This design was run with modified .lib files in place of the original ASAP7 PDK's. Gate delays, capacitances and power were changed (see the excerpt below), so these are not the results of the original ASAP7. The PDK's .lef, .gds and wire RC files are unchanged.

<file path="src/rtl/rx_page_reader_if.sv">
// Bundles the page reader's RAM read port and its packet byte stream.
// Latency: none, wires only.
// Backpressure: out_ready from the byte sink stalls the stream; the RAM port has no flow control.
interface rx_page_reader_if;
    logic [7:0]  mem_rd_addr;
    logic [47:0] mem_rd_data;
    logic [7:0]  out_data;
    logic        out_valid;
    logic        out_ready;
    logic        out_sop;
    logic        out_eop;

    // Page reader side: drives the RAM address and the byte stream
    modport master (
        output mem_rd_addr,
        input  mem_rd_data,
        output out_data,
        output out_valid,
        input  out_ready,
        output out_sop,
        output out_eop
    );

    // RAM / byte sink side
    modport slave (
        input  mem_rd_addr,
        output mem_rd_data,
        input  out_data,
        input  out_valid,
        output out_ready,
        input  out_sop,
        input  out_eop
    );
endinterface

</file>
<file path="src/rtl/rx_page_reader.sv">
// Frames each completed ping-pong RAM page as a 20-byte header + 6*WORDS payload byte packet.
// Latency: header byte 0 valid 2 clocks after the page toggle; RAM_LAT+1 dead clocks before each payload word.
// Backpressure: out_ready stalls the stream with byte/sop/eop held; mid-packet toggles queue (newest wins) as overruns.
// Optional feature macro RX_OVR_CNT_EN: saturating 16-bit overrun counter on port ovr_cnt and in header bytes 8-9.
module rx_page_reader #(
    parameter int WORDS   = 82,
    parameter int RAM_LAT = 2
) (
    input  logic             clock,
    input  logic             reset,
    input  logic             enable,
    input  logic             wr_block,
    rx_page_reader_if.master bus,
    output logic             busy
`ifdef RX_OVR_CNT_EN
    ,
    output logic [15:0]      ovr_cnt
`endif
);

    localparam logic [6:0] LAST_WORD  = 7'(WORDS - 1);
    localparam logic [1:0] LAT_CNT    = 2'(RAM_LAT);
    localparam logic [4:0] HDR_LAST   = 5'd19;
    localparam logic [4:0] WORD_LAST  = 5'd5;

    typedef enum logic [2:0] {
        ST_IDLE,
        ST_HDR,
        ST_FETCH,
        ST_WAIT,
        ST_SEND,
        ST_DONE
    } state_t;

    state_t      state_q, state_d;
    logic        wr_q, wr_d;
    logic        pending_q, pending_d;
    logic        pend_page_q, pend_page_d;
    logic        ovr_flag_q, ovr_flag_d;
    logic        page_q, page_d;
    logic        hdr_ovr_q, hdr_ovr_d;
    logic [4:0]  byte_cnt_q, byte_cnt_d;
    logic [6:0]  word_q, word_d;
    logic [1:0]  wait_cnt_q, wait_cnt_d;
    logic [47:0] shift_q, shift_d;
    logic [7:0]  addr_q, addr_d;
    logic [31:0] seq_q, seq_d;
    logic        busy_q, busy_d;
`ifdef RX_OVR_CNT_EN
    logic [15:0] ovr_cnt_q, ovr_cnt_d;
    logic [15:0] hdr_cnt_q, hdr_cnt_d;
`endif

    logic        toggle;
    logic        start;
    logic        overrun;
    logic        accept;
    logic        out_valid_w;
    logic [7:0]  hdr_byte;

    // A page is taken from the pending slot only when the FSM sits idle
    assign start  = (state_q == ST_IDLE) && pending_q;
    assign toggle = (wr_q != wr_block);
    assign accept = out_valid_w && bus.out_ready;

    // Page toggle tracking: newest completed page wins, any toggle while a page is owed is an overrun
    always_comb begin
        wr_d        = wr_block;
        pending_d   = pending_q;
        pend_page_d = pend_page_q;
        ovr_flag_d  = ovr_flag_q;
        overrun     = 1'b0;
        if (start) begin
            pending_d  = 1'b0;
            ovr_flag_d = 1'b0;
        end
        if (toggle && enable) begin
            pending_d   = 1'b1;
            pend_page_d = wr_block;
            if ((state_q != ST_IDLE) || pending_q) begin
                overrun    = 1'b1;
                ovr_flag_d = 1'b1;
            end
        end
    end

`ifdef RX_OVR_CNT_EN
    // Overrun event counter, sticks at all-ones until reset
    always_comb begin
        ovr_cnt_d = ovr_cnt_q;
        if (overrun && (ovr_cnt_q != 16'hFFFF)) begin
            ovr_cnt_d = ovr_cnt_q + 16'd1;
        end
    end
`endif

    // Packet sequencer: header bytes, then per word a RAM fetch, a latency wait and six byte sends
    always_comb begin
        state_d    = state_q;
        page_d     = page_q;
        hdr_ovr_d  = hdr_ovr_q;
        byte_cnt_d = byte_cnt_q;
        word_d     = word_q;
        wait_cnt_d = wait_cnt_q;
        shift_d    = shift_q;
        addr_d     = addr_q;
        seq_d      = seq_q;
`ifdef RX_OVR_CNT_EN
        hdr_cnt_d  = hdr_cnt_q;
`endif
        case (state_q)
            ST_IDLE: begin
                if (pending_q) begin
                    page_d     = pend_page_q;
                    hdr_ovr_d  = ovr_flag_q;
`ifdef RX_OVR_CNT_EN
                    hdr_cnt_d  = ovr_cnt_q;
`endif
                    byte_cnt_d = 5'd0;
                    state_d    = ST_HDR;
                end
            end
            ST_HDR: begin
                if (accept) begin
                    if (byte_cnt_q == HDR_LAST) begin
                        byte_cnt_d = 5'd0;
                        word_d     = 7'd0;
                        addr_d     = {page_q, 7'd0};
                        state_d    = ST_FETCH;
                    end else begin
                        byte_cnt_d = byte_cnt_q + 5'd1;
                    end
                end
            end
            ST_FETCH: begin
                wait_cnt_d = 2'd1;
                state_d    = ST_WAIT;
            end
            ST_WAIT: begin
                if (wait_cnt_q == LAT_CNT) begin
                    shift_d    = bus.mem_rd_data;
                    byte_cnt_d = 5'd0;
                    state_d    = ST_SEND;
                end else begin
                    wait_cnt_d = wait_cnt_q + 2'd1;
                end
            end
            ST_SEND: begin
                if (accept) begin
                    shift_d = {shift_q[39:0], 8'h00};
                    if (byte_cnt_q == WORD_LAST) begin
                        byte_cnt_d = 5'd0;
                        if (word_q == LAST_WORD) begin
                            state_d = ST_DONE;
                        end else begin
                            word_d  = word_q + 7'd1;
                            addr_d  = {page_q, word_q + 7'd1};
                            state_d = ST_FETCH;
                        end
                    end else begin
                        byte_cnt_d = byte_cnt_q + 5'd1;
                    end
                end
            end
            ST_DONE: begin
                seq_d   = seq_q + 32'd1;
                state_d = ST_IDLE;
            end
            default: begin
                state_d = ST_IDLE;
            end
        endcase
        busy_d = (state_d != ST_IDLE);
    end

    // Header byte select from the values captured when the packet started
    always_comb begin
        hdr_byte = 8'h00;
        case (byte_cnt_q)
            5'd0:  hdr_byte = 8'hEF;
            5'd1:  hdr_byte = 8'hFE;
            5'd2:  hdr_byte = 8'h01;
            5'd3:  hdr_byte = {7'b0, page_q};
            5'd4:  hdr_byte = seq_q[31:24];
            5'd5:  hdr_byte = seq_q[23:16];
            5'd6:  hdr_byte = seq_q[15:8];
            5'd7:  hdr_byte = seq_q[7:0];
`ifdef RX_OVR_CNT_EN
            5'd8:  hdr_byte = hdr_cnt_q[15:8];
            5'd9:  hdr_byte = hdr_cnt_q[7:0];
`endif
            5'd10: hdr_byte = {7'b0, hdr_ovr_q};
            default: hdr_byte = 8'h00;
        endcase
    end

    // Stream outputs decode only registered state, so they cannot move during a stall
    always_comb begin
        out_valid_w   = (state_q == ST_HDR) || (state_q == ST_SEND);
        bus.out_data  = (state_q == ST_HDR) ? hdr_byte : shift_q[47:40];
        bus.out_sop   = (state_q == ST_HDR) && (byte_cnt_q == 5'd0);
        bus.out_eop   = (state_q == ST_SEND) && (word_q == LAST_WORD) && (byte_cnt_q == WORD_LAST);
    end

    assign bus.out_valid   = out_valid_w;
    assign bus.mem_rd_addr = addr_q;
    assign busy            = busy_q;
`ifdef RX_OVR_CNT_EN
    assign ovr_cnt         = ovr_cnt_q;
`endif

    // State registers; reset aborts any packet and re-aligns the toggle detector to the current page
    always_ff @(posedge clock) begin
        if (reset) begin
            state_q     <= ST_IDLE;
            wr_q        <= wr_block;
            pending_q   <= 1'b0;
            pend_page_q <= 1'b0;
            ovr_flag_q  <= 1'b0;
            page_q      <= 1'b0;
            hdr_ovr_q   <= 1'b0;
            byte_cnt_q  <= 5'd0;
            word_q      <= 7'd0;
            wait_cnt_q  <= 2'd0;
            shift_q     <= 48'd0;
            addr_q      <= 8'd0;
            seq_q       <= 32'd0;
            busy_q      <= 1'b0;
`ifdef RX_OVR_CNT_EN
            ovr_cnt_q   <= 16'd0;
            hdr_cnt_q   <= 16'd0;
`endif
        end else begin
            state_q     <= state_d;
            wr_q        <= wr_d;
            pending_q   <= pending_d;
            pend_page_q <= pend_page_d;
            ovr_flag_q  <= ovr_flag_d;
            page_q      <= page_d;
            hdr_ovr_q   <= hdr_ovr_d;
            byte_cnt_q  <= byte_cnt_d;
            word_q      <= word_d;
            wait_cnt_q  <= wait_cnt_d;
            shift_q     <= shift_d;
            addr_q      <= addr_d;
            seq_q       <= seq_d;
            busy_q      <= busy_d;
`ifdef RX_OVR_CNT_EN
            ovr_cnt_q   <= ovr_cnt_d;
            hdr_cnt_q   <= hdr_cnt_d;
`endif
        end
    end

endmodule

</file>
<file path="src/flat_wrapper.sv">
// flat-port wrapper written by rule: the top's interface ports become plain ports
module rx_page_reader_flat 
#(
    parameter int WORDS   = 82,
    parameter int RAM_LAT = 2
)
  (clock, reset, enable, wr_block, busy, bus_mem_rd_addr, bus_mem_rd_data, bus_out_data, bus_out_valid, bus_out_ready, bus_out_sop, bus_out_eop);
  rx_page_reader_if bus_i ();
  input  logic clock;
  input  logic reset;
  input  logic enable;
  input  logic wr_block;
  output logic busy;
  output wire logic [$bits(bus_i.mem_rd_addr)-1:0] bus_mem_rd_addr;
  input wire logic [$bits(bus_i.mem_rd_data)-1:0] bus_mem_rd_data;
  output wire logic [$bits(bus_i.out_data)-1:0] bus_out_data;
  output wire logic [$bits(bus_i.out_valid)-1:0] bus_out_valid;
  input wire logic [$bits(bus_i.out_ready)-1:0] bus_out_ready;
  output wire logic [$bits(bus_i.out_sop)-1:0] bus_out_sop;
  output wire logic [$bits(bus_i.out_eop)-1:0] bus_out_eop;
  assign bus_mem_rd_addr = bus_i.mem_rd_addr;
  assign bus_i.mem_rd_data = bus_mem_rd_data;
  assign bus_out_data = bus_i.out_data;
  assign bus_out_valid = bus_i.out_valid;
  assign bus_i.out_ready = bus_out_ready;
  assign bus_out_sop = bus_i.out_sop;
  assign bus_out_eop = bus_i.out_eop;
  rx_page_reader #(.WORDS(WORDS), .RAM_LAT(RAM_LAT)) u_core (.clock(clock), .reset(reset), .enable(enable), .wr_block(wr_block), .bus(bus_i), .busy(busy));
endmodule
</file>
<file path="config.mk">
export PLATFORM = asap7
export DESIGN_NAME = rx_page_reader_flat
export DESIGN_NICKNAME = d
export VERILOG_FILES = /design/src/rtl/rx_page_reader_if.sv /design/src/rtl/rx_page_reader.sv /design/src/flat_wrapper.sv
export SDC_FILE = /design/constraint.sdc
export NUM_CORES = 1
export LEC_CHECK = 0
export BC_NLDM_LIB_FILES = /design/modified/asap7sc7p5t_AO_RVT_FF_nldm_211120.lib /design/modified/asap7sc7p5t_INVBUF_RVT_FF_nldm_220122.lib /design/modified/asap7sc7p5t_OA_RVT_FF_nldm_211120.lib /design/modified/asap7sc7p5t_SIMPLE_RVT_FF_nldm_211120.lib /design/modified/asap7sc7p5t_SEQ_RVT_FF_nldm_220123.lib
export BUFFER_PORTS_ARGS = -buffer_cell BUFx3_ASAP7_75t_R
export CAP_MARGIN = 20
export CORE_ASPECT_RATIO = 0.8
export CORE_MARGIN = 1
export CORE_UTILIZATION = 30
export CORNER = BC
export CTS_CLUSTER_SIZE = 24
export DETAILED_ROUTE_END_ITERATION = 8
export GPL_TIMING_DRIVEN = 0
export PLACE_DENSITY_LB_ADDON = 0.2
export SLEW_MARGIN = 10
export SYNTH_ARGS = -nofsm -noshare
export SYNTH_HDL_FRONTEND = slang
export SYNTH_SLANG_ARGS = --single-unit
export TNS_END_PERCENT = 50
</file>
<file path="constraint.sdc">
# times in ps, capacitances in fF
create_clock -name clock -period 675 [get_ports clock]
set_input_delay 33.75 -clock clock [delete_from_list [all_inputs] [get_ports clock]]
set_output_delay 33.75 -clock clock [all_outputs]
set_load 5 [all_outputs]
</file>
<file path="asap7_excerpts/config.mk">
# From asap7/config.mk (excerpt)
# The design's config.mk overrides what is set with ?=.
export DONT_USE_CELLS          = *x1p*_ASAP7* *xp*_ASAP7*
export DONT_USE_CELLS          += SDF* ICG*
export IO_PLACER_H             ?= M4
export IO_PLACER_V             ?= M5
export PLACE_DENSITY ?= 0.60
export MIN_ROUTING_LAYER       ?= M2
export MIN_CLK_ROUTING_LAYER   ?= M4
export MAX_ROUTING_LAYER       ?= M7
</file>
<file path="asap7_excerpts/tech.lef">
# From asap7/lef/asap7_tech_1x_201209.lef (excerpt)
LAYER M1
  TYPE ROUTING ;
  DIRECTION VERTICAL ;
  PITCH 0.036 ;
  WIDTH 0.018 ;
END M1
LAYER M2
  TYPE ROUTING ;
  DIRECTION HORIZONTAL ;
  WIDTH 0.018 ;
  PITCH 0.045 0.036 ;
END M2
LAYER M3
  TYPE ROUTING ;
  DIRECTION VERTICAL ;
  PITCH 0.036 ;
  WIDTH 0.018 ;
END M3
LAYER M4
  TYPE ROUTING ;
  DIRECTION HORIZONTAL ;
  PITCH 0.048 ;
  WIDTH 0.024 ;
END M4
LAYER M5
  TYPE ROUTING ;
  DIRECTION VERTICAL ;
  PITCH 0.048 ;
  WIDTH 0.024 ;
END M5
LAYER M6
  TYPE ROUTING ;
  DIRECTION HORIZONTAL ;
  PITCH 0.064 ;
  WIDTH 0.032 ;
END M6
LAYER M7
  TYPE ROUTING ;
  DIRECTION VERTICAL ;
  PITCH 0.064 ;
  WIDTH 0.032 ;
  TYPE ROUTING ;
  DIRECTION VERTICAL ;
END M7
# From asap7/lef/asap7sc7p5t_28_R_1x_220121a.lef (excerpt)
SITE asap7sc7p5t
  CLASS CORE ;
  SIZE 0.054 BY 0.270 ;
END asap7sc7p5t
</file>
<file path="asap7_excerpts/setRC.tcl">
# From asap7/setRC.tcl (excerpt)
# kohm/um and fF/um, for estimates until the routed wires are extracted.
set_layer_rc -layer M2 -resistance 4.62311E-02 -capacitance 1.84542E-01
set_layer_rc -layer M3 -resistance 3.63251E-02 -capacitance 1.53955E-01
set_layer_rc -layer M4 -resistance 2.03083E-02 -capacitance 1.89434E-01
set_layer_rc -layer M5 -resistance 1.93005E-02 -capacitance 1.71593E-01
set_layer_rc -layer M6 -resistance 1.18619E-02 -capacitance 1.76146E-01
set_layer_rc -layer M7 -resistance 1.25311E-02 -capacitance 1.47030E-01
set_wire_rc -signal -resistance 3.23151E-02 -capacitance 1.73323E-01
set_wire_rc -clock -resistance 5.13971E-02 -capacitance 1.44549E-01
</file>
<file path="asap7_excerpts/modified/cells.lib">
/* modified .lib (not the original values) */
/* Excerpt of the modified library that the flow read. It holds, for a selection of cell families,
   the type with the most total area after synthesis of run 1. Some cells of the worst setup path
   after layout of run 1 are included. Delay tables are given for some arcs of that path, cut to the
   rows and columns near its slews and loads. Where several tables fit an arc's edges, the slowest
   sets its delay; tables that set no delay on this path are left out. Further tables are examples,
   with their first few index points only. Units and nominal conditions, the same in each file, are
   given once. Everything else is left out. */
/* /design/modified/asap7sc7p5t_AO_RVT_FF_nldm_211120.lib (modified) */
library (asap7sc7p5t_AO_RVT_FF_nldm_211120) {
  delay_model : table_lookup;
  capacitive_load_unit (1,ff);
  leakage_power_unit : "1pW";
  time_unit : "1ps";
  voltage_unit : "1V";
  nom_voltage : 0.77;
  lu_table_template (delay_template_7x7_x1) {
    variable_1 : input_net_transition;
    variable_2 : total_output_net_capacitance;
  }
  power_lut_template (power_template_7x7_x1) {
    variable_1 : input_transition_time;
    variable_2 : total_output_net_capacitance;
  }
  cell (AOI211x1_ASAP7_75t_R) {
    area : 0.17496;
    leakage_power () {
      value : 62.7474;
    }
    pin (Y) {
      direction : output;
      function : "(!A1 * !B * !C) + (!A2 * !B * !C)";
      internal_power () {
        related_pin : "C";
        when : "(!A1 * !A2 * !B)";
        rise_power (power_template_7x7_x1) {
          index_1 ("5, 10");
          index_2 ("0.72, 1.44");
          values ( \
            "0.402063, 0.409073", \
            "0.393094, 0.397855" \
          );
        }
      }
    }
    pin (A1) {
      direction : input;
      capacitance : 0.842508;
    }
    pin (A2) {
      direction : input;
      capacitance : 0.91724;
    }
    pin (B) {
      direction : input;
      capacitance : 0.897067;
    }
    pin (C) {
      direction : input;
      capacitance : 0.974906;
    }
  }
  cell (AOI21x1_ASAP7_75t_R) {
    area : 0.11664;
    pin (Y) {
      direction : output;
      function : "(!A1 * !B) + (!A2 * !B)";
      timing () {
        related_pin : "B";
        timing_sense : negative_unate;
        timing_type : combinational;
        when : "(A1 * !A2)";
        cell_fall (delay_template_7x7_x1) {
          index_1 ("10, 20");
          index_2 ("0.36, 0.72, 1.44");
          values ( \
            "6.55768, 7.6566, 9.58402", \
            "8.17735, 9.64886, 12.1463" \
          );
        }
      }
    }
    pin (A1) {
      direction : input;
      capacitance : 1.14061;
    }
    pin (A2) {
      direction : input;
      capacitance : 1.00259;
    }
    pin (B) {
      direction : input;
      capacitance : 1.14229;
    }
  }
}
/* /design/modified/asap7sc7p5t_INVBUF_RVT_FF_nldm_220122.lib (modified) */
library (asap7sc7p5t_INVBUF_RVT_FF_nldm_211120) {
  lu_table_template (delay_template_7x7_x1) {
    variable_1 : input_net_transition;
    variable_2 : total_output_net_capacitance;
  }
  cell (BUFx2_ASAP7_75t_R) {
    area : 0.0729;
    leakage_power () {
      value : 65.2339;
    }
    pin (Y) {
      direction : output;
      function : "A";
    }
    pin (A) {
      direction : input;
      capacitance : 0.467404;
    }
  }
  cell (BUFx3_ASAP7_75t_R) {
    area : 0.08748;
    pin (Y) {
      direction : output;
      function : "A";
      timing () {
        related_pin : "A";
        timing_sense : positive_unate;
        timing_type : combinational;
        cell_fall (delay_template_7x7_x1) {
          index_1 ("5, 10, 20");
          index_2 ("1.44, 2.88, 5.76");
          values ( \
            "10.349, 11.7178, 14.0268", \
            "11.7208, 13.0907, 15.3938", \
            "14.3425, 15.7091, 18.0166" \
          );
        }
      }
    }
    pin (A) {
      direction : input;
      capacitance : 0.561746;
    }
  }
  cell (INVx1_ASAP7_75t_R) {
    area : 0.04374;
    leakage_power () {
      value : 38.8133;
    }
    pin (Y) {
      direction : output;
      function : "!A";
      timing () {
        related_pin : "A";
        timing_sense : negative_unate;
        timing_type : combinational;
        cell_rise (delay_template_7x7_x1) {
          index_1 ("20, 40");
          index_2 ("1.44, 2.88, 5.76");
          values ( \
            "11.3235, 15.7528, 23.2043", \
            "15.0785, 21.0119, 29.9964" \
          );
        }
      }
    }
    pin (A) {
      direction : input;
      capacitance : 0.55381;
    }
  }
}
/* /design/modified/asap7sc7p5t_OA_RVT_FF_nldm_211120.lib (modified) */
library (asap7sc7p5t_OA_RVT_FF_nldm_211120) {
  lu_table_template (delay_template_7x7_x1) {
    variable_1 : input_net_transition;
    variable_2 : total_output_net_capacitance;
  }
  cell (OA211x2_ASAP7_75t_R) {
    area : 0.11664;
    leakage_power () {
      value : 99.9817;
    }
    pin (Y) {
      direction : output;
      function : "(A1 * B * C) + (A2 * B * C)";
    }
    pin (A1) {
      direction : input;
      capacitance : 0.606106;
    }
    pin (A2) {
      direction : input;
      capacitance : 0.638869;
    }
    pin (B) {
      direction : input;
      capacitance : 0.489459;
    }
    pin (C) {
      direction : input;
      capacitance : 0.500932;
    }
  }
  cell (OA222x2_ASAP7_75t_R) {
    area : 0.17496;
    pin (Y) {
      direction : output;
      function : "(A1 * B1 * C1) + (A1 * B1 * C2) + (A1 * B2 * C1) + (A1 * B2 * C2) + (A2 * B1 * C1) + (A2 * B1 * C2) + (A2 * B2 * C1) + (A2 * B2 * C2)";
      timing () {
        related_pin : "A2";
        timing_sense : positive_unate;
        timing_type : combinational;
        when : "(!A1 * !B1 * B2 * !C1 * C2)";
        cell_rise (delay_template_7x7_x1) {
          index_1 ("20, 40, 80");
          index_2 ("1.44, 2.88");
          values ( \
            "37.0589, 41.0282", \
            "44.1777, 48.1454", \
            "54.334, 58.3833" \
          );
        }
      }
    }
    pin (A1) {
      direction : input;
      capacitance : 0.73119;
    }
    pin (A2) {
      direction : input;
      capacitance : 0.682484;
    }
    pin (B1) {
      direction : input;
      capacitance : 0.681103;
    }
    pin (B2) {
      direction : input;
      capacitance : 0.63009;
    }
    pin (C1) {
      direction : input;
      capacitance : 0.685035;
    }
    pin (C2) {
      direction : input;
      capacitance : 0.647639;
    }
  }
}
/* /design/modified/asap7sc7p5t_SIMPLE_RVT_FF_nldm_211120.lib (modified) */
library (asap7sc7p5t_SIMPLE_RVT_FF_nldm_250407) {
  lu_table_template (delay_template_7x7) {
    variable_1 : input_net_transition;
    variable_2 : total_output_net_capacitance;
  }
  power_lut_template (power_template_7x7) {
    variable_1 : input_transition_time;
    variable_2 : total_output_net_capacitance;
  }
  cell (AND2x2_ASAP7_75t_R) {
    area : 0.08748;
    cell_leakage_power : 79.5089;
    leakage_power () {
      value : 79.5089;
    }
    pin (Y) {
      direction : output;
      function : "(A * B)";
    }
    pin (A) {
      direction : input;
      capacitance : 0.62208;
    }
    pin (B) {
      direction : input;
      capacitance : 0.634712;
    }
  }
  cell (AND3x1_ASAP7_75t_R) {
    area : 0.08748;
    pin (Y) {
      direction : output;
      function : "(A * B * C)";
      timing () {
        related_pin : "C";
        timing_sense : positive_unate;
        timing_type : combinational;
        cell_rise (delay_template_7x7) {
          index_1 ("10, 20");
          index_2 ("0.72, 1.44, 2.88");
          values ( \
            "26.528, 30.4024, 37.0398", \
            "28.3139, 32.2013, 38.8565" \
          );
        }
      }
    }
    pin (A) {
      direction : input;
      capacitance : 0.718654;
    }
    pin (B) {
      direction : input;
      capacitance : 0.673692;
    }
    pin (C) {
      direction : input;
      capacitance : 0.709959;
    }
  }
  cell (NAND2x1_ASAP7_75t_R) {
    area : 0.08748;
    cell_leakage_power : 86.1669;
    leakage_power () {
      value : 86.1669;
    }
    pin (Y) {
      direction : output;
      function : "(!A) + (!B)";
      timing () {
        related_pin : "A";
        timing_sense : negative_unate;
        timing_type : combinational;
        cell_rise (delay_template_7x7) {
          index_1 ("5, 10, 20");
          index_2 ("0.72, 1.44, 2.88");
          values ( \
            "10.0814, 12.6844, 17.7441", \
            "12.2122, 14.8307, 19.9248", \
            "15.9826, 19.0982, 24.3932" \
          );
        }
      }
      internal_power () {
        related_pin : "B";
        rise_power (power_template_7x7) {
          index_1 ("5, 10");
          index_2 ("0.72, 1.44, 2.88");
          values ( \
            "0.287481, 0.31431, 0.338857", \
            "0.2622, 0.285476, 0.31255" \
          );
        }
      }
    }
    pin (A) {
      direction : input;
      capacitance : 1.21925;
    }
    pin (B) {
      direction : input;
      capacitance : 1.22102;
    }
  }
  cell (NOR2x1_ASAP7_75t_R) {
    area : 0.08748;
    cell_leakage_power : 66.5157;
    leakage_power () {
      value : 66.5157;
    }
    pin (Y) {
      direction : output;
      function : "(!A * !B)";
      timing () {
        related_pin : "A";
        timing_sense : negative_unate;
        timing_type : combinational;
        cell_rise (delay_template_7x7) {
          index_1 ("5, 10");
          index_2 ("0.72, 1.44, 2.88");
          values ( \
            "6.6585, 8.51233, 12.1382", \
            "7.85451, 9.76751, 13.4115" \
          );
        }
      }
    }
    pin (A) {
      direction : input;
      capacitance : 1.08944;
    }
    pin (B) {
      direction : input;
      capacitance : 1.10419;
    }
  }
  cell (OR3x1_ASAP7_75t_R) {
    area : 0.08748;
    cell_leakage_power : 64.0699;
    leakage_power () {
      value : 64.0699;
    }
    pin (Y) {
      direction : output;
      function : "(A) + (B) + (C)";
    }
    pin (A) {
      direction : input;
      capacitance : 0.575252;
    }
    pin (B) {
      direction : input;
      capacitance : 0.539605;
    }
    pin (C) {
      direction : input;
      capacitance : 0.568716;
    }
  }
  cell (OR4x1_ASAP7_75t_R) {
    area : 0.10206;
    pin (Y) {
      direction : output;
      function : "(A) + (B) + (C) + (D)";
      timing () {
        related_pin : "B";
        timing_sense : positive_unate;
        timing_type : combinational;
        cell_rise (delay_template_7x7) {
          index_1 ("20, 40, 80");
          index_2 ("0.72, 1.44, 2.88");
          values ( \
            "11.7024, 13.436, 16.676", \
            "14.0009, 15.7499, 18.9896", \
            "16.6761, 18.479, 21.7402" \
          );
        }
      }
    }
    pin (A) {
      direction : input;
      capacitance : 0.578098;
    }
    pin (B) {
      direction : input;
      capacitance : 0.540008;
    }
    pin (C) {
      direction : input;
      capacitance : 0.538854;
    }
    pin (D) {
      direction : input;
      capacitance : 0.55479;
    }
  }
  cell (XOR2x2_ASAP7_75t_R) {
    area : 0.16038;
    cell_leakage_power : 208.19;
    leakage_power () {
      value : 208.19;
    }
    pin (Y) {
      direction : output;
      function : "(A * !B) + (!A * B)";
      timing () {
        related_pin : "A";
        timing_sense : non_unate;
        timing_type : combinational;
        cell_rise (delay_template_7x7) {
          index_1 ("5, 10, 20");
          index_2 ("1.44, 2.88");
          values ( \
            "31.6857, 35.2319", \
            "33.6984, 37.2503", \
            "37.1988, 40.7537" \
          );
        }
      }
    }
    pin (A) {
      direction : input;
      capacitance : 0.836494;
    }
    pin (B) {
      direction : input;
      capacitance : 0.908662;
    }
  }
}
/* /design/modified/asap7sc7p5t_SEQ_RVT_FF_nldm_220123.lib (modified) */
library (asap7sc7p5t_SEQ_RVT_FF_nldm_220123) {
  lu_table_template (delay_template_7x7) {
    variable_1 : input_net_transition;
    variable_2 : total_output_net_capacitance;
  }
  power_lut_template (passive_power_template_7x1) {
    variable_1 : input_transition_time;
  }
  cell (DFFHQNx1_ASAP7_75t_R) {
    area : 0.2916;
    leakage_power () {
      value : 110.01;
    }
    pin (QN) {
      direction : output;
      function : "IQN";
      timing () {
        related_pin : "CLK";
        timing_sense : non_unate;
        timing_type : rising_edge;
        cell_fall (delay_template_7x7) {
          index_1 ("10, 20, 40");
          index_2 ("1.44, 2.88");
          values ( \
            "45.1537, 52.1449", \
            "48.4401, 55.4239", \
            "53.1847, 60.167" \
          );
        }
      }
    }
    pin (CLK) {
      direction : input;
      capacitance : 0.454149;
      internal_power () {
        when : "(!D * !QN)";
        fall_power (passive_power_template_7x1) {
          index_1 ("5, 10, 20");
          values ( \
            "1.1241, 1.11503, 1.10696" \
          );
        }
      }
    }
    pin (D) {
      direction : input;
      capacitance : 0.540574;
    }
    ff (IQN,IQNN) {
      clocked_on : "CLK";
      next_state : "!D";
    }
  }
}
</file>
Results with the modified .lib:
# --- Cells and area after synthesis of run 1, for the excerpt's cell types ---
synth_cell_usage:
  columns: ["cell", "count", "total_area_um2"]
  rows:
  - ["DFFHQNx1", 105, 30.618]
  - ["AOI211x1", 41, 7.173]
  - ["NAND2x1", 67, 5.861]
  - ["OA211x2", 50, 5.832]
  - ["BUFx2", 47, 3.426]
  - ["AND2x2", 30, 2.624]
  - ["OR3x1", 30, 2.624]
  - ["AND3x1", 26, 2.274]
  - ["XOR2x2", 11, 1.764]
  - ["INVx1", 36, 1.575]
  - ["OR4x1", 15, 1.531]
  - ["AOI21x1", 9, 1.050]
  - ["NOR2x1", 11, 0.962]
  - ["BUFx3", 2, 0.175]
  - ["OA222x2", 1, 0.175]
  - ["types not in the excerpt (22)", 114, 13.195]
  - ["total", 595, 80.861]

# --- Worst setup path after layout of run 1, arc by arc ---
# With extracted wires. A load is pins plus wire; the timer also models wire resistance, so a delay can differ from the table's value at that load.
layout_path_start:
  kind: "register -> output"
  launch_clk_at_ps: 40.5
layout_arcs:
  columns: ["cell", "pins", "edges", "input_wire_delay_ps", "in_slew_ps", "load_cap_fF", "arc_delay_ps"]
  rows:
  - ["DFFHQNx1", "CLK to QN", "rise to fall", 0.0, 17.7, 1.83, 49.5]
  - ["BUFx2", "A to Y", "fall to fall", 0.1, 23.9, 7.91, 23.1]
  - ["INVx1", "A to Y", "fall to rise", 0.9, 20.8, 3.74, 18.0]
  - ["OR4x1", "B to Y", "rise to rise", 0.5, 26.3, 0.50, 11.9]
  - ["BUFx2", "A to Y", "rise to rise", 0.0, 5.0, 9.28, 19.0]
  - ["OA222x2", "A2 to Y", "rise to rise", 2.8, 29.0, 1.55, 40.5]
  - ["AND3x1", "C to Y", "rise to rise", 0.3, 15.3, 1.28, 30.4]
  - ["AOI21x1", "B to Y", "rise to fall", 0.1, 19.5, 1.29, 11.4]
  - ["BUFx3", "A to Y", "fall to fall", 0.3, 17.6, 5.16, 16.6]
layout_path_end:
  arrival_ps: 266.4
  t_required_ps: 641.2
  setup_slack_ps: 374.8

Results with the modified .lib:
==> results of run 1 <==
-- cell type report --
class	instances	area [um^2]
Clock inverter	4	0.321
Clock buffer	10	1.36
Sequential cell	105	30.6
Buffer	51	3.86
Timing Repair Buffer	72	6.27
Multi-Input combinational cell	399	44.6
Inverter	40	1.82
Tap cell	108	3.15
Fill cell	1256	175
-- state kept, by name (all words and copies together) (netlist names), 2 cells and up --
register and cells:
u_core.byte_cnt_q 5, u_core.bus.mem_rd_addr 8, u_core.state_q 3, u_core.wait_cnt_q 2, u_core.shift_q 48, u_core.seq_q 32
-- power by group through the flow --
stage	clock, uW	sequential, uW	combinational [uW]
after floorplan	0	377	25.8
after global routing	164	362	49.1
after CTS	158	363	47.6
after global placement	0	377	47.1
final	157	363	47.2
after detailed placement	0	377	47.1
-- how the worst max path moves through the flow --
stage                          from                to  slack [ps]  cells after the start
4_1_cts        u_core.byte_cnt_q[1]   bus_out_data[4]         375                      8
5_1_grt        u_core.byte_cnt_q[1]   bus_out_data[4]         366                      8
3_3_place_gp      u_core.state_q[2]  u_core.seq_q[30]         419                      7
2_1_floorplan     u_core.state_q[2]  u_core.seq_q[30]         432                      7
6_report       u_core.byte_cnt_q[1]   bus_out_data[4]         375                      8
3_5_place_dp      u_core.state_q[2]  u_core.seq_q[30]         418                      7
-- critical path: cells and delay by family (launching register included) --
family,cells,cell delay (ps)
simple gates,2,42
compound gates,2,52
buf+inv,4,77
flops,1,49
-- per-stage QoR --
step	utilization [%]	cells	hold slack (ps)	power [uW]	setup slack, ps
floorplan	-	595	22.6	402	432
global placement	33.8	773	32.9	424	419
detailed placement	33.8	773	33.0	424	418
CTS	34.5	789	5.72	569	375
global route	34.5	789	4.54	576	366
finish	34.5	789	7.39	567	375
-- routing by layer --
metal | share of wire, % | vias up | global-route usage [%] | wire length (um)
M7 | 0 | - | 0 | 0
M6 | 0 | 0 | 0 | 0
M5 | 2.8 | 0 | 1.69 | 53
M4 | 8.1 | 59 | 2.10 | 153
M3 | 43 | 316 | 11.6 | 811
M2 | 46 | 3335 | 18.0 | 880
M1 | - | 2310 | - | -
-- layout by cell type, fill, tap and decap left out, types with 16 or more instances in the layout --
cell type    n
DFFHQNx1   105
BUFx3       72
NAND2x1     67
OA211x2     50
BUFx2       49
AOI211x1    41
INVx1       36
OR3x1       30
AND2x2      30
AND3x1      26
AO21x1      16
-- cells by family after synthesis --
family | after synthesis | synth area share [%]
XOR/XNOR | 15 | 2.99
buffers and inverters | 91 | 7.03
AO/OA/AOI/OAI | 173 | 27.9
AND/OR/NAND/NOR | 211 | 24.3
flip-flops | 105 | 37.9
==> flow_metrics.env, run 1 <==
export IMPL_rows=54
export IMPL_drt_wl_total_mm=1.90
export IMPL_drtIter0Drc=190
export IMPL_peakVddDrop_mv=2.87
export IMPL_grt_overflow_total=0
export IMPL_p_sw_uw=93.3
export IMPL_rsz0062_at_grt="false"
export IMPL_grt_pass1_vias=5568
export IMPL_grt_pass1_wl_mm=2.90
export IMPL_clockBufferDepth=2
export IMPL_ys_flop_type="DFFHQNx1"
export IMPL_cts_sinks=105
export IMPL_vias_per_cell=7.63
export IMPL_dpl_hpwl_mm=1.45
export IMPL_avgRoutedWirePerCell_um=2.41
export IMPL_ant_nets=0
export IMPL_nets=731
export IMPL_finalMaxSlewViolations=0
export IMPL_ys_ff_latch=105
export IMPL_setup_violations=0
export IMPL_stdcell_area_um2=92.0
export IMPL_crit_fanout=10
export IMPL_r2r_cells=7
export IMPL_regToRegSetupSlack_ps=421
export IMPL_start_util_pct=30.3
export IMPL_holdCritStartpoint="wr_block"
export IMPL_r2r_end="u_core.seq_q[27]"
export IMPL_drtPass1Iterations=3
export IMPL_synth_top_cells_by_count="DFFHQNx1, NAND2x1, OA211x2, BUFx2, AOI211x1"
export IMPL_n_antenna_cell=0
export IMPL_ys_types=37
export IMPL_cts_max_level=3
export IMPL_gp_congestion=0.576
export IMPL_numCtsBuffers=9
export IMPL_p_leak_uw=0.0516
export IMPL_timing_final_crit_share_pct=44.5
export IMPL_io_pins=73
export IMPL_cp_slowest_cell="DFFHQNx1"
export IMPL_port_buffers=70
export IMPL_synth_most_common_cell="DFFHQNx1"
export IMPL_min_to="u_core.wr_q"
export IMPL_insertion_delay_ps=42
export IMPL_whs_path_depth=3
export IMPL_fmax_mhz=3330
export IMPL_syn2layout_area_growth_pct=13.7
export IMPL_ys_seq_area_share_pct=37.9
export IMPL_pwr_share_seq_pct=64.0
export IMPL_yosys_area_top_type="DFFHQNx1"
export IMPL_post_cts_setup_buffer_count=0
export IMPL_path_class="flip-flop to output port"
export IMPL_syn_area_um2=80.9
export IMPL_crit_path_start_kind="flip-flop"
export IMPL_synth_avg_cell_area_um2=0.136
export IMPL_die_h_um=16.7
export IMPL_hold_path_class="primary input to flip-flop"
export IMPL_power_frac_comb_pct=8.3
export IMPL_die_area_um2=340
export IMPL_ctsHoldBuffers=2
export IMPL_ys_async_sr_fraction_pct=0
export IMPL_worst_ep_required_time_ps=641
export IMPL_root_buffer="BUFx4"
export IMPL_fin_crit_ps=300
export IMPL_via_count=6020
export IMPL_grt_max_degree=17
export IMPL_arrival_ps=266
export IMPL_finalSetupTns_ps=0
export IMPL_swShare_pct=16.5
export IMPL_drc_errors=0
export IMPL_critPathMaxStageDelay_ps=49
export IMPL_synth_fp_nets=648
export IMPL_synthCells=595
export IMPL_clkPwrFrac_pct=27.6
export IMPL_clk_pin_slew_ps=18
export IMPL_cpMostUsedCell="BUFx2"
export IMPL_drive_above_1_share_pct=40.7
export IMPL_drv_cap=0
export IMPL_intPower_uw=473
export IMPL_placed_area_um2=90.1
export IMPL_tightest_slew_ps=55.3
export IMPL_ys_top_cells_by_area="DFFHQNx1, AOI211x1, NAND2x1"
export IMPL_status="completed"
export IMPL_post_cts_resized=0
export IMPL_cts_tree="done"
export IMPL_hold_viol=0
export IMPL_coreArea_um2=267
export IMPL_track_usage_pct=6.78
export IMPL_synth_top_area_share_pct=37.9
export IMPL_fp_dieW_um=20.4
export IMPL_synth_warnings=1
export IMPL_cellPowerDensity_nw_per_um2=6160
export IMPL_finalClockSkew_ps=3.94
export IMPL_critical_path_cell_chain="BUFx2 -> INVx1 -> OR4x1 -> BUFx2 -> OA222x2 -> AND3x1 -> AOI21x1 -> BUFx3"
export IMPL_rr_startpoint="u_core.state_q[2]"
export IMPL_endpoint_kind="output port"
export IMPL_slew_headroom_pct=82.7
No activity file was read; power rests on OpenSTA's default activity.
==> run 2, diff against run 1 <==
==> constraint.sdc (replaced) <==
# times in ps, capacitances in fF
create_clock -name clock -period 290 [get_ports clock]
set_input_delay 14.5 -clock clock [delete_from_list [all_inputs] [get_ports clock]]
set_output_delay 14.5 -clock clock [all_outputs]
set_load 5 [all_outputs]
Results with the modified .lib:
==> flow_metrics.env, run 2 (synthesis results as in run 1) <==
export IMPL_via_count=6038
export IMPL_grt_pass1_wl_mm=2.91
export IMPL_wl_m4_um=146
export IMPL_m3_length_um=810
export IMPL_fill_cells=1262
export IMPL_fin_crit_ps=281
export IMPL_endpoint_kind="output port"
export IMPL_regMostFlops="u_core.shift_q"
export IMPL_p_leak_uw=0.0518
export IMPL_ctsHoldBuffers=7
export IMPL_drtIter0Drc=162
export IMPL_hold_viol=0
export IMPL_die_area_um2=340
export IMPL_crit_path_start_kind="flip-flop"
export IMPL_finalMaxSlewViolations=0
export IMPL_nets=738
export IMPL_port_buffers=70
export IMPL_start_util_pct=30.3
export IMPL_top_layer_used="M5"
export IMPL_p_sw_uw=217
export IMPL_root_buffer="BUFx4"
export IMPL_post_cts_setup_buffer_count=0
export IMPL_peakVddDrop_mv=6.68
export IMPL_numCtsBuffers=9
export IMPL_clk_pin_slew_ps=19
export IMPL_drv_cap=0
export IMPL_slew_headroom_pct=82.7
export IMPL_io_pins=73
export IMPL_gp_congestion=0.576
export IMPL_critPathMaxStageDelay_ps=50
export IMPL_tightest_slew_ps=55.4
export IMPL_syn2layout_area_growth_pct=14.4
export IMPL_intPower_uw=1100
export IMPL_fp_dieW_um=20.4
export IMPL_drtPass1Iterations=4
export IMPL_cts_sinks=105
export IMPL_timing_final_crit_share_pct=96.8
export IMPL_n_antenna_cell=0
export IMPL_coreArea_um2=267
export IMPL_cts_max_level=3
export IMPL_pwr_share_seq_pct=63.9
export IMPL_cp_slowest_cell="DFFHQNx1"
export IMPL_drt_wl_total_mm=1.90
export IMPL_largest_reg_flops=48
export IMPL_insertion_delay_ps=42
export IMPL_power_frac_comb_pct=8.5
export IMPL_finalClockSkew_ps=4.09
export IMPL_grt_pass1_vias=5593
export IMPL_cpMostUsedCell="BUFx2"
export IMPL_p_total_uw=1320
export IMPL_setup_violations=0
export IMPL_rows=54
export IMPL_grt_max_degree=17
export IMPL_cellPowerDensity_nw_per_um2=14300
export IMPL_track_usage_pct=6.79
export IMPL_layout_common_cells="DFFHQNx1, BUFx3, NAND2x1, BUFx2, OA211x2"
export IMPL_worst_ep_required_time_ps=276
export IMPL_dpl_hpwl_mm=1.45
export IMPL_ant_nets=0
export IMPL_rsz0062_at_grt="false"
export IMPL_grt_overflow_total=0
export IMPL_arrival_ps=266
export IMPL_avgRoutedWirePerCell_um=2.38
export IMPL_finalSetupTns_ps=0
export IMPL_path_class="flip-flop to output port"
export IMPL_status="completed"
export IMPL_vias_per_cell=7.59
export IMPL_clkPwrFrac_pct=27.6
export IMPL_drc_errors=0
export IMPL_m2Wirelength_um=886
export IMPL_die_h_um=16.7
export IMPL_post_cts_resized=0
export IMPL_swShare_pct=16.5
export IMPL_layout_commonest_cell="DFFHQNx1"
export IMPL_cts_tree="done"
export IMPL_drive_above_1_share_pct=41.3
export IMPL_clockBufferDepth=2
export IMPL_hold_path_class="primary input to flip-flop"
export IMPL_fmax_mhz=3560
export IMPL_critical_path_cell_chain="BUFx2 -> INVx1 -> OR4x1 -> BUFx2 -> OA222x2 -> AND3x1 -> AOI21x1 -> BUFx3"
export IMPL_crit_fanout=10
run 2: layer usage:
| metal | track usage (%) | vias to the layer above |
|---|---|---|
| M5 | 1.69 | 0 |
| M7 | 0 | - |
| M4 | 2.04 | 56 |
| M1 | - | 2324 |
| M6 | 0 | 0 |
| M3 | 11.6 | 317 |
| M2 | 18.1 | 3341 |
run 2: critical path, delay by kind of cell, from the launching register on:
kind,cells,cell delay (ps)
DFF,1,50
buffers and inverters,4,76
AOI/OAI and AO/OA,2,51
and+or+nand+nor,2,42
run 2: worst paths after layout:
kind | startpoint | end | slack [ps] | cells past startpoint
worst max-delay path | u_core.byte_cnt_q[1] | bus_out_data[4] | 9 | 8
worst min-delay path | bus_mem_rd_data[6] | u_core.shift_q[6] | 2 | 3
worst max register to register | u_core.state_q[2] | u_core.seq_q[27] | 36 | 7
worst min register to register | u_core.shift_q[34] | u_core.shift_q[34] | 48 | 1
run 2: power groups by stage:
stage	clock network (uW)	logic (uW)	registers, uW
after floorplan	0	59.9	877
after global placement	0	110	877
after detailed placement	0	110	877
after CTS	368	113	845
after global routing	382	117	844
final	364	113	844
run 2: through the flow:
stage | area, um^2 | util (%) | hold WS [ps] | cells | worst slack (ps)
finish | 92.5 | 34.6 | 1.79 | 796 | 9.25
global route | 92.5 | 34.6 | 0.0854 | 796 | 0.121
CTS | 92.3 | 34.6 | 0.280 | 794 | 9.30
detailed placement | 90.1 | 33.8 | 13.7 | 773 | 33.2
global placement | 90.1 | 33.8 | 13.6 | 773 | 34.5
floorplan | 80.9 | - | 3.37 | 595 | 47.0
run 2: final cells by class:
class                   count  area (um^2)  share of cell area, %
plain buffers              51         3.86                   4.18
clock buffers              10         1.36                   1.47
clock inverters             4        0.321                  0.347
inverters                  40         1.82                   1.97
multi-input cells         399         44.6                   48.2
flip-flops and latches    105         30.6                   33.1
well taps                 108         3.15                   3.41
repair buffers             79         6.78                   7.33
==> run 3, diff against run 2 <==
--- a/config.mk
+++ b/config.mk
@@ -9,12 +9,12 @@
 export BUFFER_PORTS_ARGS = -buffer_cell BUFx3_ASAP7_75t_R
 export CAP_MARGIN = 20
 export CORE_ASPECT_RATIO = 0.8
-export CORE_MARGIN = 1
-export CORE_UTILIZATION = 30
+export CORE_UTILIZATION = 59
 export CORNER = BC
 export CTS_CLUSTER_SIZE = 24
 export DETAILED_ROUTE_END_ITERATION = 8
 export GPL_TIMING_DRIVEN = 0
+export MAX_ROUTING_LAYER = M5
 export PLACE_DENSITY_LB_ADDON = 0.2
 export SLEW_MARGIN = 10
 export SYNTH_ARGS = -nofsm -noshare
Results with the modified .lib:
==> flow_metrics.env, run 3 (synthesis results as in run 1) <==
export IMPL_r2r_cells=6
export IMPL_cellPowerDensity_nw_per_um2=15300
export IMPL_holdCritStartpoint="bus_mem_rd_data[2]"
export IMPL_dpl_hpwl_mm=1.28
export IMPL_grt_pass1_vias=5569
export IMPL_critPathMaxStageDelay_ps=50
export IMPL_nets=737
export IMPL_start_util_pct=60.6
export IMPL_arrival_ps=261
export IMPL_r2r_end="u_core.bus.mem_rd_addr[2]"
export IMPL_coreArea_um2=134
export IMPL_timing_final_crit_share_pct=95.1
export IMPL_numCtsBuffers=9
export IMPL_avgRoutedWirePerCell_um=2.23
export IMPL_drive_above_1_share_pct=41.4
export IMPL_hold_path_class="primary input to flip-flop"
export IMPL_regToRegSetupSlack_ps=38
export IMPL_finalClockSkew_ps=2.79
export IMPL_multi_input_area_um2=44.6
export IMPL_grt_max_degree=17
export IMPL_grt_overflow_total=0
export IMPL_rows=38
export IMPL_drc_errors=0
export IMPL_n_antenna_cell=0
export IMPL_cts_max_level=3
export IMPL_p_leak_uw=0.0521
export IMPL_drt_wl_total_mm=1.71
export IMPL_crit_path_start_kind="flip-flop"
export IMPL_io_pins=73
export IMPL_gp_congestion=0.621
export IMPL_insertion_delay_ps=41
export IMPL_status="completed"
export IMPL_cts_tree="done"
export IMPL_post_place_ws_ps=35.5
export IMPL_worstSetupEndpoint="bus_out_data[4]"
export IMPL_cp_num_buf_inv=4
export IMPL_path_class="flip-flop to output port"
export IMPL_slew_headroom_pct=82.2
export IMPL_path_depth=8
export IMPL_port_buffers=70
export IMPL_clockBufferDepth=2
export IMPL_finalMaxSlewViolations=0
export IMPL_syn2layout_area_growth_pct=13.7
export IMPL_p_total_uw=1400
export IMPL_fill_cells=702
export IMPL_fin_crit_ps=276
export IMPL_grt_pass1_wl_mm=2.74
export IMPL_crit_family="buffers and inverters"
export IMPL_worstSetupStartpoint="u_core.byte_cnt_q[1]"
export IMPL_regMostFlops="u_core.shift_q"
export IMPL_layout_commonest_cell="DFFHQNx1"
export IMPL_crit_fanout=10
export IMPL_cpMostUsedCell="BUFx2"
export IMPL_peakVddDrop_mv=6.98
export IMPL_drtPass1Iterations=4
export IMPL_setup_violations=0
export IMPL_vias_per_cell=7.90
export IMPL_endpoint_kind="output port"
export IMPL_worst_ep_required_time_ps=276
export IMPL_layout_common_cells="DFFHQNx1, BUFx3, NAND2x1, BUFx2, OA211x2"
export IMPL_ant_nets=0
export IMPL_tightest_slew_ps=57.0
export IMPL_post_cts_resized=0
export IMPL_rr_startpoint="u_core.state_q[2]"
export IMPL_hold_viol=0
export IMPL_via_count=6045
export IMPL_fmax_mhz=3620
export IMPL_fp_dieW_um=15.1
export IMPL_cts_sinks=105
export IMPL_finalSetupTns_ps=0
export IMPL_cp_slowest_cell="DFFHQNx1"
export IMPL_die_area_um2=188
export IMPL_drv_cap=0
export IMPL_setup_ws_ps=14.1
export IMPL_post_cts_setup_buffer_count=0
export IMPL_clk_pin_slew_ps=18
export IMPL_seqCellArea_um2=30.6
export IMPL_largest_reg_flops=48
export IMPL_critical_path_cell_chain="BUFx2 -> INVx1 -> OR4x1 -> BUFx2 -> OA222x2 -> AND3x1 -> AOI21x1 -> BUFx3"
export IMPL_track_usage_pct=14.8
export IMPL_root_buffer="BUFx4"
export IMPL_rsz0062_at_grt="false"
export IMPL_die_h_um=12.5
export IMPL_drtIter0Drc=159
run 3: changes by cell type in the layout (fill, tap and decap cells not counted), sizes merged:
| cell | before | now |
|---|---|---|
| INV | 44 | 42 |
| BUF | 140 | 143 |
run 3: through the flow:
stage	hold WS, ps	util (%)	instances	area, um^2
CTS	0.825	68.7	762	91.8
global route	0.172	68.9	765	92.0
floorplan	3.37	-	595	80.9
detailed placement	13.7	66.8	741	89.2
finish	2.78	68.9	765	92.0
global placement	13.5	66.8	741	89.2
run 3: per-layer routing:
layer / vias to the layer above / global-route usage, % / part of all wire [%] / wire (um)
M7: - / - / 0 / 0
M5: 0 / 3.28 / 3.0 / 52
M2: 3255 / 27.0 / 39 / 671
M3: 403 / 22.2 / 47 / 803
M4: 62 / 3.08 / 10 / 179
M6: 0 / - / 0 / 0
M1: 2325 / - / - / -
run 3: area by class of cell:
class	count	area share (%)
multi-input cells	399	48.4
flip-flops and latches	105	33.3
repair buffers	78	7.29
plain buffers	51	4.20
well taps	76	2.41
clock buffers	14	2.19
inverters	40	1.98
clock inverters	2	0.190
run 3: how the worst min path moves through the flow:
stage / to / slack [ps] / cells after the start
5_1_grt: u_core.shift_q[3] / 0.2 / 3
4_1_cts: u_core.shift_q[5] / 0.8 / 3
3_3_place_gp: u_core.wr_q / 14 / 1
3_5_place_dp: u_core.wr_q / 14 / 1
6_report: u_core.shift_q[2] / 3 / 3
2_1_floorplan: u_core.wr_q / 3 / 0
run 3: report_power, final:
part	switching (uW)	leakage (uW)	total, uW	internal, uW
registers	1.91	0.0126	845	843
clock network	167	0.00145	448	282
logic	45.7	0.0380	111	65.5
run 3: worst reg2reg max path, stage by stage, from the launching register on:
cell and delay (ps):
DFFHQNx1 58, XOR2x1 27, AND3x2 42, AND2x4 34
AOI21x1 28, AO32x1 41, AND2x4 22
run 3: timing repair:
action	CTS	global route
setup endpoints to repair	0	0
hold endpoints to repair	4	3
hold buffers	5	3
